==> src/rtl/rom_bus_pkg.sv <==
// rtl/rom_bus_pkg.sv - shared types, latency bounds and address helper for rom_bus_ctrl
package rom_bus_pkg;

  typedef enum logic [1:0] {
    IDLE = 2'd0,
    WAIT = 2'd1,
    DONE = 2'd2,
    PREF = 2'd3
  } state_e;

  localparam int ROM_LAT_MIN = 1;
  localparam int ROM_LAT_MAX = 2;

  // Next word address inside a width-bit space, wrapping all-ones to zero.
  function automatic logic [31:0] addr_inc(input logic [31:0] addr, input int unsigned width);
    logic [31:0] mask;
    mask = (width >= 32) ? '1 : ((32'd1 << width) - 32'd1);
    return (addr + 32'd1) & mask;
  endfunction

endpackage

==> src/rtl/rom_prefetch_buf.sv <==
// rtl/rom_prefetch_buf.sv - one-entry speculative read buffer, built only with ROM_PREFETCH_EN
`ifdef ROM_PREFETCH_EN
module rom_prefetch_buf #(
  parameter int DATA_WIDTH = 8,
  parameter int ADDR_WIDTH = 12
) (
  input  logic                  clk_i,
  input  logic                  rst_n_i,
  input  logic [ADDR_WIDTH-1:0] lookup_addr_i,
  input  logic                  launch_i,
  input  logic [ADDR_WIDTH-1:0] launch_tag_i,
  input  logic                  fill_i,
  input  logic [DATA_WIDTH-1:0] fill_data_i,
  input  logic                  clr_i,
  output logic                  hit_o,
  output logic [DATA_WIDTH-1:0] data_o
);

  logic                  valid_q;
  logic [ADDR_WIDTH-1:0] tag_q;
  logic [DATA_WIDTH-1:0] data_q;

  // A launch retags the entry and invalidates it until the ROM data lands.
  always_ff @(posedge clk_i) begin
    if (!rst_n_i) begin
      valid_q <= 1'b0;
      tag_q   <= '0;
      data_q  <= '0;
    end else if (launch_i) begin
      valid_q <= 1'b0;
      tag_q   <= launch_tag_i;
    end else if (fill_i) begin
      valid_q <= 1'b1;
      data_q  <= fill_data_i;
    end else if (clr_i) begin
      valid_q <= 1'b0;
    end
  end

  assign hit_o  = valid_q && (tag_q == lookup_addr_i);
  assign data_o = data_q;

endmodule
`endif

==> src/rtl/rom_bus_ctrl.sv <==
// rtl/rom_bus_ctrl.sv - 65C02 read-bus to synchronous ROM adapter with RDY stall; ROM_PREFETCH_EN adds next-address prefetch
module rom_bus_ctrl
  import rom_bus_pkg::*;
#(
  parameter int DATA_WIDTH  = 8,
  parameter int ADDR_WIDTH  = 12,
  parameter int ROM_LATENCY = 1
) (
  input  logic                  clk,
  input  logic                  rst_n,
  input  logic [ADDR_WIDTH-1:0] cpu_addr,
  input  logic                  cpu_cs,
  input  logic                  cpu_rwb,
  output logic                  cpu_rdy,
  output logic [DATA_WIDTH-1:0] cpu_data,
  output logic [ADDR_WIDTH-1:0] rom_addr,
  input  logic [DATA_WIDTH-1:0] rom_data
);

  generate
    if (ROM_LATENCY < ROM_LAT_MIN || ROM_LATENCY > ROM_LAT_MAX) begin : g_bad_latency
      $error("rom_bus_ctrl: ROM_LATENCY must be 1 or 2");
    end
  endgenerate

  localparam logic [1:0] LAT = 2'(ROM_LATENCY);

  state_e                state_q, state_d;
  logic [1:0]            cnt_q, cnt_d;
  logic [ADDR_WIDTH-1:0] rom_addr_q, rom_addr_d;
  logic [DATA_WIDTH-1:0] data_q, data_d;
  logic                  rd_req;

  assign rd_req = cpu_cs & cpu_rwb;

`ifdef ROM_PREFETCH_EN
  logic                  pf_hit, pf_launch, pf_fill, pf_clr;
  logic [DATA_WIDTH-1:0] pf_data;

  rom_prefetch_buf #(
    .DATA_WIDTH(DATA_WIDTH),
    .ADDR_WIDTH(ADDR_WIDTH)
  ) u_prefetch_buf (
    .clk_i        (clk),
    .rst_n_i      (rst_n),
    .lookup_addr_i(cpu_addr),
    .launch_i     (pf_launch),
    .launch_tag_i (rom_addr_d),
    .fill_i       (pf_fill),
    .fill_data_i  (rom_data),
    .clr_i        (pf_clr),
    .hit_o        (pf_hit),
    .data_o       (pf_data)
  );

  assign cpu_data = (state_q == IDLE && rd_req && pf_hit) ? pf_data : data_q;
`else
  assign cpu_data = data_q;
`endif

  assign rom_addr = rom_addr_q;

  always_comb begin
    state_d    = state_q;
    cnt_d      = cnt_q;
    rom_addr_d = rom_addr_q;
    data_d     = data_q;
    cpu_rdy    = 1'b1;
`ifdef ROM_PREFETCH_EN
    pf_launch  = 1'b0;
    pf_fill    = 1'b0;
    pf_clr     = 1'b0;
`endif
    case (state_q)
      IDLE: begin
`ifdef ROM_PREFETCH_EN
        if (rd_req && pf_hit) begin
          rom_addr_d = ADDR_WIDTH'(addr_inc(32'(cpu_addr), ADDR_WIDTH));
          cnt_d      = LAT;
          pf_launch  = 1'b1;
          state_d    = PREF;
        end else
`endif
        if (rd_req) begin
          cpu_rdy    = 1'b0;
          rom_addr_d = cpu_addr;
          cnt_d      = LAT;
          state_d    = WAIT;
`ifdef ROM_PREFETCH_EN
          pf_clr     = 1'b1;
`endif
        end
      end
      // Bus inputs are deliberately ignored here; the read always lands in data_q.
      WAIT: begin
        cpu_rdy = 1'b0;
        if (cnt_q != 2'd0) begin
          cnt_d = cnt_q - 2'd1;
        end else begin
          data_d  = rom_data;
          state_d = DONE;
        end
      end
      DONE: begin
`ifdef ROM_PREFETCH_EN
        rom_addr_d = ADDR_WIDTH'(addr_inc(32'(rom_addr_q), ADDR_WIDTH));
        cnt_d      = LAT;
        pf_launch  = 1'b1;
        state_d    = PREF;
`else
        state_d = IDLE;
`endif
      end
`ifdef ROM_PREFETCH_EN
      PREF: begin
        cpu_rdy = ~rd_req;
        if (cnt_q != 2'd0) begin
          cnt_d = cnt_q - 2'd1;
        end else begin
          pf_fill = 1'b1;
          state_d = IDLE;
        end
      end
`endif
      default: state_d = IDLE;
    endcase
  end

  always_ff @(posedge clk) begin
    if (!rst_n) begin
      state_q    <= IDLE;
      cnt_q      <= 2'd0;
      rom_addr_q <= '0;
      data_q     <= '0;
    end else begin
      state_q    <= state_d;
      cnt_q      <= cnt_d;
      rom_addr_q <= rom_addr_d;
      data_q     <= data_d;
    end
  end

endmodule
==> config.mk <==
export PLATFORM = ihp-sg13g2
export DESIGN_NAME = rom_bus_ctrl
export DESIGN_NICKNAME = d
export VERILOG_FILES = /design/src/rtl/rom_bus_pkg.sv /design/src/rtl/rom_prefetch_buf.sv /design/src/rtl/rom_bus_ctrl.sv
export SDC_FILE = /design/constraint.sdc
export NUM_CORES = 1
export LEC_CHECK = 0
export BUFFER_PORTS_ARGS = -buffer_cell sg13g2_buf_2
export CAP_MARGIN = 20
export CORE_AREA = 25 25 88 91
export DETAILED_ROUTE_END_ITERATION = 10
export DIE_AREA = 0 0 113 116
export PLACE_DENSITY_LB_ADDON = 0.25
export RECOVER_POWER = 25
export SYNTH_ARGS = -nofsm -noshare
export SYNTH_HDL_FRONTEND = slang
export SYNTH_HIERARCHICAL = 1
export SYNTH_SLANG_ARGS = --single-unit
==> constraint.sdc <==
create_clock -name clk -period 2 [get_ports clk]
set_input_delay 0.1 -clock clk [delete_from_list [all_inputs] [get_ports clk]]
set_output_delay 0.1 -clock clk [all_outputs]
set_load 0.02 [all_outputs]
==> results of run 1 <==
[area by class of cell]
type                            count  area share [%]
Sequential cell                    24            45.6
Multi-Input combinational cell     77            27.2
Timing Repair Buffer               55            17.8
Tie cell                           24            6.76
Clock buffer                        5            1.76
Inverter                            4           0.844
[cells by family after synthesis]
kind of cell    after synthesis
compound gates               47
simple gates                 30
flops                        24
buf+inv                      14
other cells                   1
[power by group through the flow]
stage | logic, mW | clock network (mW) | registers, mW
2_1_floorplan | 0.0423 | 0 | 0.695
5_1_grt | 0.0990 | 0.167 | 0.674
3_3_place_gp | 0.0874 | 0 | 0.687
4_1_cts | 0.0909 | 0.147 | 0.674
6_report | 0.0901 | 0.144 | 0.674
3_5_place_dp | 0.0905 | 0 | 0.687
[per-layer routing]
metal	part of all wire [%]	track usage, %
Metal2	58	13.4
Metal3	41	7.47
Metal4	0.99	0
Metal5	0	0
[registers in the layout, indices dropped and copies added (netlist names)]
signal and cells:
rom_addr 12, state_q 2, cpu_data 8, cnt_q 2
[cells in the final DEF (no fill, tap or decap), drive strengths merged, types with 2 or more instances in the layout]
cell type,count
nor2,3
a22oi,2
buf,60
nand3,20
inv,4
tiehi,24
o21ai,23
a21oi,22
dfrbpq,24
[worst max path at each step]
stage                                end  slack, ns  depth (start not counted)
3_3_place_gp    rom_addr[0]$_SDFFE_PN0P_       1.03                          5
2_1_floorplan  rom_addr[11]$_SDFFE_PN0P_       1.23                          4
4_1_cts        rom_addr[11]$_SDFFE_PN0P_       0.95                          4
5_1_grt        rom_addr[11]$_SDFFE_PN0P_       0.82                          4
3_5_place_dp   rom_addr[11]$_SDFFE_PN0P_       0.97                          4
6_report        rom_addr[0]$_SDFFE_PN0P_       0.93                          5
[stage by stage]
stage	power (mW)	setup WS, ns	instances	instance area [um^2]	hold slack, ns
floorplan	0.738	1.23	139	2170	0.186
global placement	0.774	1.03	184	2550	0.270
detailed placement	0.778	0.967	184	2550	0.278
CTS	0.913	0.947	189	2600	0.0699
global route	0.940	0.825	189	2580	0.0573
finish	0.908	0.931	189	2580	0.0731
[critical path: cells and delay by family, from the launching register on]
| kind | cells | cell delay (ns) |
|---|---|---|
| compound gates | 1 | 0.09 |
| simple gates | 2 | 0.31 |
| buf+inv | 2 | 0.37 |
| flops | 1 | 0.19 |
==> key figures, run 1 <==
Status
  – Status: finished clean

Worst hold path
  – Hold worst-path end: rom_addr[6]$_SDFFE_PN0P_
  – Hold path depth: 3
  – Hold path startpoint: cpu_addr[6]
  – Worst min path class: input pin to register

Power
  – Switching pwr: 158 uW
  – Peak VDD IR: 2.15 mV
  – Sw Share: 17.4%
  – Leak: 95.9 nW
  – Clock share of power: 15.8%
  – Power density over the cells: 352 nW/um^2
  – Int Power: 750 uW
  – Comb pwr share: 9.9%
  – Sequential power share: 74.3%

Timing
  – Worst Clk Skew: 0.00166 ns
  – Max Clock Freq: 935 MHz
  – RSZ-0062 raised after global routing: false
  – Post-route setup TNS: 0 ns
  – Minimum clock period: 1.07 ns
  – Final period util: 53.5%
  – Relative slew slack: 86.3%
  – Final setup vio count: 0
  – Actual slew at the worst max-slew pin: 0.342 ns
  – Pins over their fanout limit: 0
  – Final Hold Viols: 0
  – Pins over their slew limit: 0

Yosys
  – YS warnings: 3
  – Post-synthesis mux area share: 0%
  – Share of the synthesized area in the top cell type: 58.8%
  – Synth top cells by count: 24 x dfrbpq_1, 23 x o21ai_1, 22 x a21oi_1, 20 x nand3_1
  – Syn Area/Cell: 17.3 um^2
  – Most common cell in the netlist: dfrbpq_1
  – Post-synthesis compound-gate area fraction: 21.5%
  – Cell taking the most area after synthesis: dfrbpq_1
  – Seq/Total Area, Yosys: 58.8%
  – Primary FF master, synth: dfrbpq_1
  – Synth top area cells: dfrbpq_1 59%, o21ai_1 10%, a21oi_1 10%, nand3_1 9.1%, buf_2 1.8%
  – Mapped Area: 2000 um^2
  – Syn Inst Count: 116
  – #FFs+latches synth: 24
  – Simple logic cell fraction of the synthesized area: 13.6%
  – Main combinational cell family by area after synthesis: compound AO/OA/AOI/OAI gates
  – Xor/xnor share of the synthesized area: 0%
  – Synth cell types: 19

Die
  – Core area: 4010 um^2
  – # Taps: 0
  – Io pins: 45
  – FP Rows: 17
  – Starting density of the core: 49.9%
  – Die Footprint: 13,100 um^2
  – Die Wd: 113 um
  – Die Y: 116 um

Detailed routing
  – WL final: 4.73 mm
  – DR iter-0 viols: 84
  – Vias per cell: 5.40
  – DRC Markers: 0
  – Detail Route Antenna Nets: 0
  – DR WL/cell: 25.0 um
  – Metal4 wire len: 47 um
  – Via count: 1,021
  – Wl on Metal2: 2.76 mm
  – Drt first pass iters: 4
  – Metal3 Wirelength: 1.92 mm

Clocking
  – CTS Buf Count: 5
  – Root Buffer: buf_2
  – Hold_buf cts: 0
  – Clock Path Buffers: 2
  – CTS tree: done
  – Clock Latency Late Sink: 0.19 ns
  – H-tree depth: 2
  – Clock slew at reported path FFs: 0.07 ns
  – Post-CTS Repair Setup Buffers: 0
  – Post-cts sizing count: 0
  – Clock sink count: 24

Worst setup path
  – Worst path max stage delay: 0.22 ns
  – Critical Path AT: 1.14 ns
  – CP cell instances: buf_1 > nor2_2 > buf_1 > nand3_1 > a21oi_1
  – Crit-path slowest cell: buf_1
  – Cells on worst reg2reg path: 5
  – Worst r2r src: state_q[1]$_SDFFE_PN0P_
  – Max FO, Critical Path: 8
  – Crit end category: register
  – WS Path Type: register to register
  – Capture point of the worst reg-to-reg path: rom_addr[0]$_SDFFE_PN0P_
  – WP data required: 2.07 ns
  – Critical path origin: state_q[1]$_SDFFE_PN0P_
  – Startpoint class of the critical path: register
  – CP dominant cell by count: buf_1
  – Reg-to-reg setup timing slack: 0.93 ns

Placement
  – Routability cong.: 0.527
  – Port-buffer cells: 44
  – Final HPWL DP: 3.88 mm

Global route
  – Initial antenna violation count: 0
  – Number of global-route vias before repair: 1,061
  – Tot GR Track Use: 5.06%
  – Pin count of the biggest net entering global routing: 9
  – First-pass GRT wire length: 7.15 mm
  – GRT Residual Overflow: 0

Cells and area
  – Area of the multi-input gates: 702 um^2
  – ANT cells: 0
  – Filler cells: 231
  – Share of layout cells above drive strength 1: 20.6%
  – Nets: 215
  – Final core utilization: 64.3%
  – Register area: 1180 um^2
  – P&R area growth vs syn: 28.8%

Job
  – Max-cap violations: 0
Power figures use the tool's default switching activity.
==> inputs of run 2 (changes only) <==
CORE_AREA = default   (was 25 25 88 91)
CORE_MARGIN = 25   (was default)
CORE_UTILIZATION = 44   (was default)
DIE_AREA = default   (was 0 0 113 116)
clock period = 0.95 ns   (was 2 ns; I/O delays follow)
==> key figures, run 2 (same netlist as run 1, synthesis figures left out) <==
Status
  – Status: finished clean (unchanged)

Timing
  – Pins over their slew limit: 0 (unchanged)
  – Final setup vio count: 0 (unchanged)
  – Actual slew at the worst max-slew pin: 0.186 ns (was 0.342 ns)
  – Max Clock Freq: 1120 MHz (was 935 MHz)
  – Relative slew slack: 92.6% (was 86.3%)
  – Post-route setup TNS: 0 ns (unchanged)
  – RSZ-0062 raised after global routing: true (was false)
  – Pins over their fanout limit: 0 (unchanged)
  – Final period util: 93.9% (was 53.5%)
  – Minimum clock period: 0.892 ns (was 1.07 ns)
  – Worst Clk Skew: 0.00665 ns (was 0.00166 ns)
  – Final Hold Viols: 0 (unchanged)
  – Setup ws final: 0.0579 ns (was 0.931 ns)

Detailed routing
  – Metal4 wire len: 36 um (was 47 um)
  – Wl on Metal2: 2.78 mm (was 2.76 mm)
  – Detail Route Antenna Nets: 0 (unchanged)
  – Metal3 Wirelength: 1.81 mm (was 1.92 mm)
  – WL final: 4.62 mm (was 4.73 mm)
  – DRC Markers: 0 (unchanged)
  – Via count: 1,007 (was 1,021)
  – DR iter-0 viols: 43 (was 84)
  – Vias per cell: 5.19 (was 5.40)
  – DR WL/cell: 23.8 um (was 25.0 um)
  – Drt first pass iters: 4 (unchanged)

Power
  – Sequential power share: 73.6% (was 74.3%)
  – Peak VDD IR: 8.50 mV (was 2.15 mV)
  – Power density over the cells: 723 nW/um^2 (was 352 nW/um^2)
  – Leak: 113 nW (was 95.9 nW)
  – Clock share of power: 15.9% (was 15.8%)
  – Switching pwr: 335 uW (was 158 uW)
  – Comb pwr share: 10.5% (was 9.9%)
  – Sw Share: 17.4% (about the same)
  – Int Power: 1.59 mW (was 750 uW)

Placement
  – Place WS: 0.0752 ns (was 0.967 ns)
  – Dpl cell area: 2600 um^2 (was 2550 um^2)
  – Final HPWL DP: 3.82 mm (was 3.88 mm)
  – Routability cong.: 0.512 (was 0.527)
  – Cell count after placement: 187 (was 184)
  – Port-buffer cells: 44 (unchanged)

Die
  – Starting density of the core: 46.7% (was 49.9%)
  – Die Wd: 117 um (was 113 um)
  – Io pins: 45 (unchanged)
  – # Taps: 0 (unchanged)
  – Die Footprint: 13,800 um^2 (was 13,100 um^2)
  – Die Y: 117 um (was 116 um)
  – FP Rows: 17 (unchanged)
  – Core area: 4290 um^2 (was 4010 um^2)

Worst setup path
  – Critical Path AT: 0.96 ns (was 1.14 ns)
  – Crit-path slowest cell: dfrbpq_1 (was buf_1)
  – WS Path Type: register to register (unchanged)
  – Max FO, Critical Path: 8 (unchanged)
  – CP cell instances: nor2_2 > buf_8 > nand3_1 > a21oi_1 (was buf_1 > nor2_2 > buf_1 > nand3_1 > a21oi_1)
  – Top cell family by delay on the critical path: simple AND/OR/NAND/NOR gates (was buffers and inverters)
  – Startpoint class of the critical path: register (unchanged)
  – Reg-to-reg setup timing slack: 0.06 ns (was 0.93 ns)
  – Buf+Inv Stages, Crit Path: 1 (was 2)
  – Worst path max stage delay: 0.26 ns (was 0.22 ns)
  – Crit end category: register (unchanged)
  – WP data required: 1.02 ns (was 2.07 ns)

Cells and area
  – Max reg flops: 12 (unchanged)
  – Final core utilization: 62.2% (was 64.3%)
  – Cell area after layout: 2670 um^2 (was 2580 um^2)
  – Layout Cells excl Fill: 194 (was 189)
  – P&R area growth vs syn: 33.3% (was 28.8%)
  – Commonest non-fill, non-tap cell in the layout: buf_2 (unchanged)
  – Commonest non-fill, non-tap cells in the layout: 42 x buf_2, 24 x dfrbpq_1, 24 x tiehi, 23 x o21ai_1, 22 x a21oi_1 (was 38 x buf_2, 24 x dfrbpq_1, 24 x tiehi, 23 x o21ai_1)
  – Nets: 220 (was 215)
  – Share of layout cells above drive strength 1: 23.7% (was 20.6%)
  – ANT cells: 0 (unchanged)

Global route
  – Tot GR Track Use: 4.70% (was 5.06%)
  – Initial antenna violation count: 0 (unchanged)
  – Pin count of the biggest net entering global routing: 9 (unchanged)
  – GRT Residual Overflow: 0 (unchanged)
  – First-pass GRT wire length: 7.02 mm (was 7.15 mm)
  – Number of global-route vias before repair: 1,066 (was 1,061)

Clocking
  – Root Buffer: buf_2 (unchanged)
  – Post-CTS Repair Setup Buffers: 0 (unchanged)
  – CTS Buf Count: 5 (unchanged)
  – Clock sink count: 24 (unchanged)
  – Clock slew at reported path FFs: 0.07 ns (about the same)
  – Clock Path Buffers: 2 (unchanged)
  – H-tree depth: 2 (unchanged)
  – Clock Latency Late Sink: 0.20 ns (was 0.19 ns)
  – CTS tree: done (unchanged)

Job
  – Max-cap violations: 0 (unchanged)

Worst hold path
  – Worst min path class: input pin to register (unchanged)
-- run 2: cell types whose count changed in the layout (fill, tap and decap cells not counted), sizes merged --
cell,before,now
buf,60,63
dlygate4sd3,0,2
-- run 2: tightest hold or removal path: cells and delay by family --
kind	cells	cell delay, ns
buffers and inverters	1	0.06
AOI/OAI and AO/OA	1	0.05
and+or+nand+nor	1	0.03
-- run 2: per-stage QoR --
step                hold slack, ns  total power [mW]
CTS                        0.00543              1.94
global placement             0.214              1.64
finish                      0.0160              1.93
detailed placement           0.216              1.65
global route               0.00128              1.99
floorplan                    0.133              1.55
-- run 2: final cells by class --
class | count | area [um^2]
inverter | 4 | 21.8
timing repair buffer | 60 | 544
multi-input combinational | 77 | 706
sequential | 24 | 1180
clock buffer | 5 | 45.4
tie | 24 | 174
fill | 237 | 1620
-- run 2: routing by layer --
layer   GRT usage, %  part of all wire [%]  vias to the layer above
Metal1             -                     -                      564
Metal4             0                  0.78                        0
Metal5             0                     0                        -
Metal2          12.6                    60                      437
Metal3          6.89                    39                        6
-- run 2: power by group through the flow --
| stage | clock network, mW | registers, mW | logic (mW) |
|---|---|---|---|
| 2_1_floorplan | 0 | 1.46 | 0.0891 |
| 3_3_place_gp | 0 | 1.45 | 0.193 |
| 3_5_place_dp | 0 | 1.45 | 0.200 |
| 4_1_cts | 0.316 | 1.42 | 0.200 |
| 5_1_grt | 0.349 | 1.42 | 0.225 |
| 6_report | 0.306 | 1.42 | 0.202 |
-- run 2: worst paths after layout --
path         depth (start not counted)                       end                    start
max                                  4  rom_addr[4]$_SDFFE_PN0P_  state_q[1]$_SDFFE_PN0P_
min                                  3  rom_addr[7]$_SDFFE_PN0P_              cpu_addr[7]
max reg2reg                          4  rom_addr[4]$_SDFFE_PN0P_  state_q[1]$_SDFFE_PN0P_
min reg2reg                          2     cnt_q[1]$_SDFFE_PN0P_    cnt_q[1]$_SDFFE_PN0P_
-- run 2: repair_timing --
action | in CTS | in global routing
endpoints found under the setup margin | 0 | 7
endpoints found under the hold margin | 0 | 2
gates resized for setup | 0 | 2
hold buffers | 0 | 2
==> inputs of run 3 (changes only) <==
ABC_AREA = 1   (was default)
CORE_UTILIZATION = 30   (was 44)
==> key figures, run 3 <==
Status
  – Status: finished clean (unchanged)

Worst setup path
  – Crit end category: register (unchanged)
  – Max FO, Critical Path: 8 (unchanged)
  – Startpoint class of the critical path: register (unchanged)
  – Critical Path AT: 0.93 ns (was 0.96 ns)
  – Critical path origin: state_q[1]$_SDFFE_PN0P_ (unchanged)
  – WS Path Type: register to register (unchanged)
  – WP data required: 1.03 ns (was 1.02 ns)
  – Worst r2r src: state_q[1]$_SDFFE_PN0P_ (unchanged)

Detailed routing
  – Drt first pass iters: 4 (unchanged)
  – Vias per cell: 4.60 (was 5.19)
  – WL final: 4.26 mm (was 4.62 mm)
  – DRC Markers: 0 (unchanged)
  – Metal3 Wirelength: 2.13 mm (was 1.81 mm)
  – Top Metal Used: Metal4 (unchanged)
  – Detail Route Antenna Nets: 0 (unchanged)
  – Wl on Metal2: 2.11 mm (was 2.78 mm)
  – DR WL/cell: 20.9 um (was 23.8 um)
  – Via count: 938 (was 1,007)
  – DR iter-0 viols: 36 (was 43)
  – Metal4 wire len: 23 um (was 36 um)

Placement
  – Port-buffer cells: 44 (unchanged)
  – Dpl cell area: 2720 um^2 (was 2600 um^2)
  – Cell count after placement: 199 (was 187)
  – Final HPWL DP: 3.54 mm (was 3.82 mm)
  – Routability cong.: 0.536 (was 0.512)

Clocking
  – CTS tree: done (unchanged)
  – H-tree depth: 2 (unchanged)
  – CTS Buf Count: 5 (unchanged)
  – Post-cts sizing count: 0 (unchanged)
  – Root Buffer: buf_4 (was buf_2)
  – Clock sink count: 24 (unchanged)
  – Post-CTS Repair Setup Buffers: 0 (unchanged)
  – Clock slew at reported path FFs: 0.04 ns (was 0.07 ns)
  – Clock Path Buffers: 2 (unchanged)
  – Hold_buf cts: 0 (unchanged)
  – Clock Latency Late Sink: 0.19 ns (was 0.20 ns)

Global route
  – Initial antenna violation count: 0 (unchanged)
  – Pin count of the biggest net entering global routing: 9 (unchanged)
  – GRT Residual Overflow: 0 (unchanged)
  – First-pass GRT wire length: 6.31 mm (was 7.02 mm)
  – Tot GR Track Use: 3.29% (was 4.70%)
  – Number of global-route vias before repair: 1,042 (was 1,066)

Yosys
  – Primary FF master, synth: dfrbpq_1 (unchanged)
  – Synth top area cells: dfrbpq_1 54%, nand2_1 6.3%, nor2_1 6.3%, nor2_2 5.5%, nand2_2 5.0% (was dfrbpq_1 59%, o21ai_1 10%, a21oi_1 10%, nand3_1 9.1%, buf_2 1.8%)
  – Syn Inst Count: 129 (was 116)
  – Seq/Total Area, Yosys: 53.7% (was 58.8%)
  – Synth top cells by count: 24 x dfrbpq_1, 19 x nand2_1, 19 x nor2_1, 11 x a21oi_1, 11 x nor2_2 (was 24 x dfrbpq_1, 23 x o21ai_1, 22 x a21oi_1, 20 x nand3_1)
  – Most common cell in the netlist: dfrbpq_1 (unchanged)
  – #FFs+latches synth: 24 (unchanged)
  – Mapped Area: 2190 um^2 (was 2000 um^2)
  – YS warnings: 3 (unchanged)
  – Syn Area/Cell: 17.0 um^2 (was 17.3 um^2)
  – Synth cell types: 18 (was 19)
  – Share of the synthesized area in the top cell type: 53.7% (was 58.8%)
  – Cell taking the most area after synthesis: dfrbpq_1 (unchanged)

Worst hold path
  – Hold path startpoint: rom_data[7] (was cpu_addr[7])
  – Worst min path class: input pin to register (unchanged)

Timing
  – Relative slew slack: 92.8% (was 92.6%)
  – Worst Clk Skew: 0.00143 ns (was 0.00665 ns)
  – Pins over their fanout limit: 0 (unchanged)
  – Worst hold slack: 0.0402 ns (was 0.0160 ns)
  – Post-route setup TNS: 0 ns (unchanged)
  – Final setup vio count: 0 (unchanged)
  – Minimum clock period: 0.853 ns (was 0.892 ns)
  – Actual slew at the worst max-slew pin: 0.181 ns (was 0.186 ns)
  – Final period util: 89.8% (was 93.9%)
  – RSZ-0062 raised after global routing: false (was true)
  – Max Clock Freq: 1170 MHz (was 1120 MHz)
  – Pins over their slew limit: 0 (unchanged)
  – Final Hold Viols: 0 (unchanged)

Cells and area
  – P&R area growth vs syn: 26.8% (was 33.3%)
  – Max reg flops: 12 (unchanged)
  – Final core utilization: 39.3% (was 62.2%)
  – Layout Cells excl Fill: 204 (was 194)
  – Commonest non-fill, non-tap cells in the layout: 36 x buf_2, 24 x dfrbpq_1, 24 x tiehi, 19 x nor2_1, 19 x nand2_1 (was 42 x buf_2, 24 x dfrbpq_1, 24 x tiehi, 23 x o21ai_1, 22 x a21oi_1)
  – ANT cells: 0 (unchanged)
  – Nets: 230 (was 220)
  – Cell area after layout: 2780 um^2 (was 2670 um^2)
  – Commonest non-fill, non-tap cell in the layout: buf_2 (unchanged)
  – Share of layout cells above drive strength 1: 35.8% (was 23.7%)

Die
  – # Taps: 0 (unchanged)
  – Die Wd: 135 um (was 117 um)
  – Starting density of the core: 31.0% (was 46.7%)
  – FP Rows: 22 (was 17)
  – Die Y: 135 um (was 117 um)
  – Io pins: 45 (unchanged)
  – Core area: 7070 um^2 (was 4290 um^2)
  – Die Footprint: 18,300 um^2 (was 13,800 um^2)

Job
  – Max-cap violations: 0 (unchanged)

Power
  – Leak: 273 nW (was 113 nW)
  – Power density over the cells: 752 nW/um^2 (was 723 nW/um^2)
  – Peak VDD IR: 5.68 mV (was 8.50 mV)
-- run 3: worst paths after layout --
kind                                   end  slack [ns]  cells after the start
setup / recovery  rom_addr[0]$_SDFFE_PN0P_         0.1                      7
hold / removal    cpu_data[7]$_SDFFE_PN0P_        0.04                      3
setup reg to reg  rom_addr[0]$_SDFFE_PN0P_         0.1                      7
hold reg to reg      cnt_q[1]$_SDFFE_PN0P_        0.27                      2
-- run 3: metrics by stage --
| stage | power [mW] | worst slack (ns) |
|---|---|---|
| after floorplan | 1.63 | 0.193 |
| after global placement | 1.71 | 0.109 |
| after detailed placement | 1.71 | 0.0990 |
| after CTS | 2.12 | 0.0859 |
| after global routing | 2.18 | 0.00148 |
| final | 2.09 | 0.0973 |
-- run 3: where the power goes --
part | switching (mW) | total (mW) | internal, mW
Combinational | 0.137 | 0.242 | 0.105
Clock | 0.205 | 0.399 | 0.194
Sequential | 0.0174 | 1.45 | 1.43
-- run 3: worst max-delay path, stage by stage, from the launching register on --
cell and delay, ns:
dfrbpq_1 0.22, inv_4 0.04, nand2_2 0.05, nor2_2 0.07, buf_1 0.19, nand2b_1 0.09
nand2_1 0.04, nor2_1 0.03
-- run 3: area by class of cell --
| cell class | instances | area, um^2 |
|---|---|---|
| Clock buffer | 5 | 72.6 |
| Fill cell | 487 | 4290 |
| Inverter | 5 | 38.1 |
| Multi-Input combinational cell | 93 | 858 |
| Sequential cell | 24 | 1180 |
| Tie cell | 24 | 174 |
| Timing Repair Buffer | 53 | 457 |
-- run 3: cell families after synthesis --
kind of cell / after synthesis / synth area share, %
AOI/OAI and AO/OA: 12 / 4.97
buffers and inverters: 11 / 6.79
DFF: 24 / 53.7
other: 1 / 0.331
and+or+nand+nor: 81 / 34.2
-- run 3: routing by layer --
| metal | vias to the layer above | GRT usage (%) |
|---|---|---|
| Metal2 | 386 | 7.07 |
| Metal1 | 550 | - |
| Metal4 | 0 | 0 |
| Metal5 | - | 0 |
| Metal3 | 2 | 6.14 |
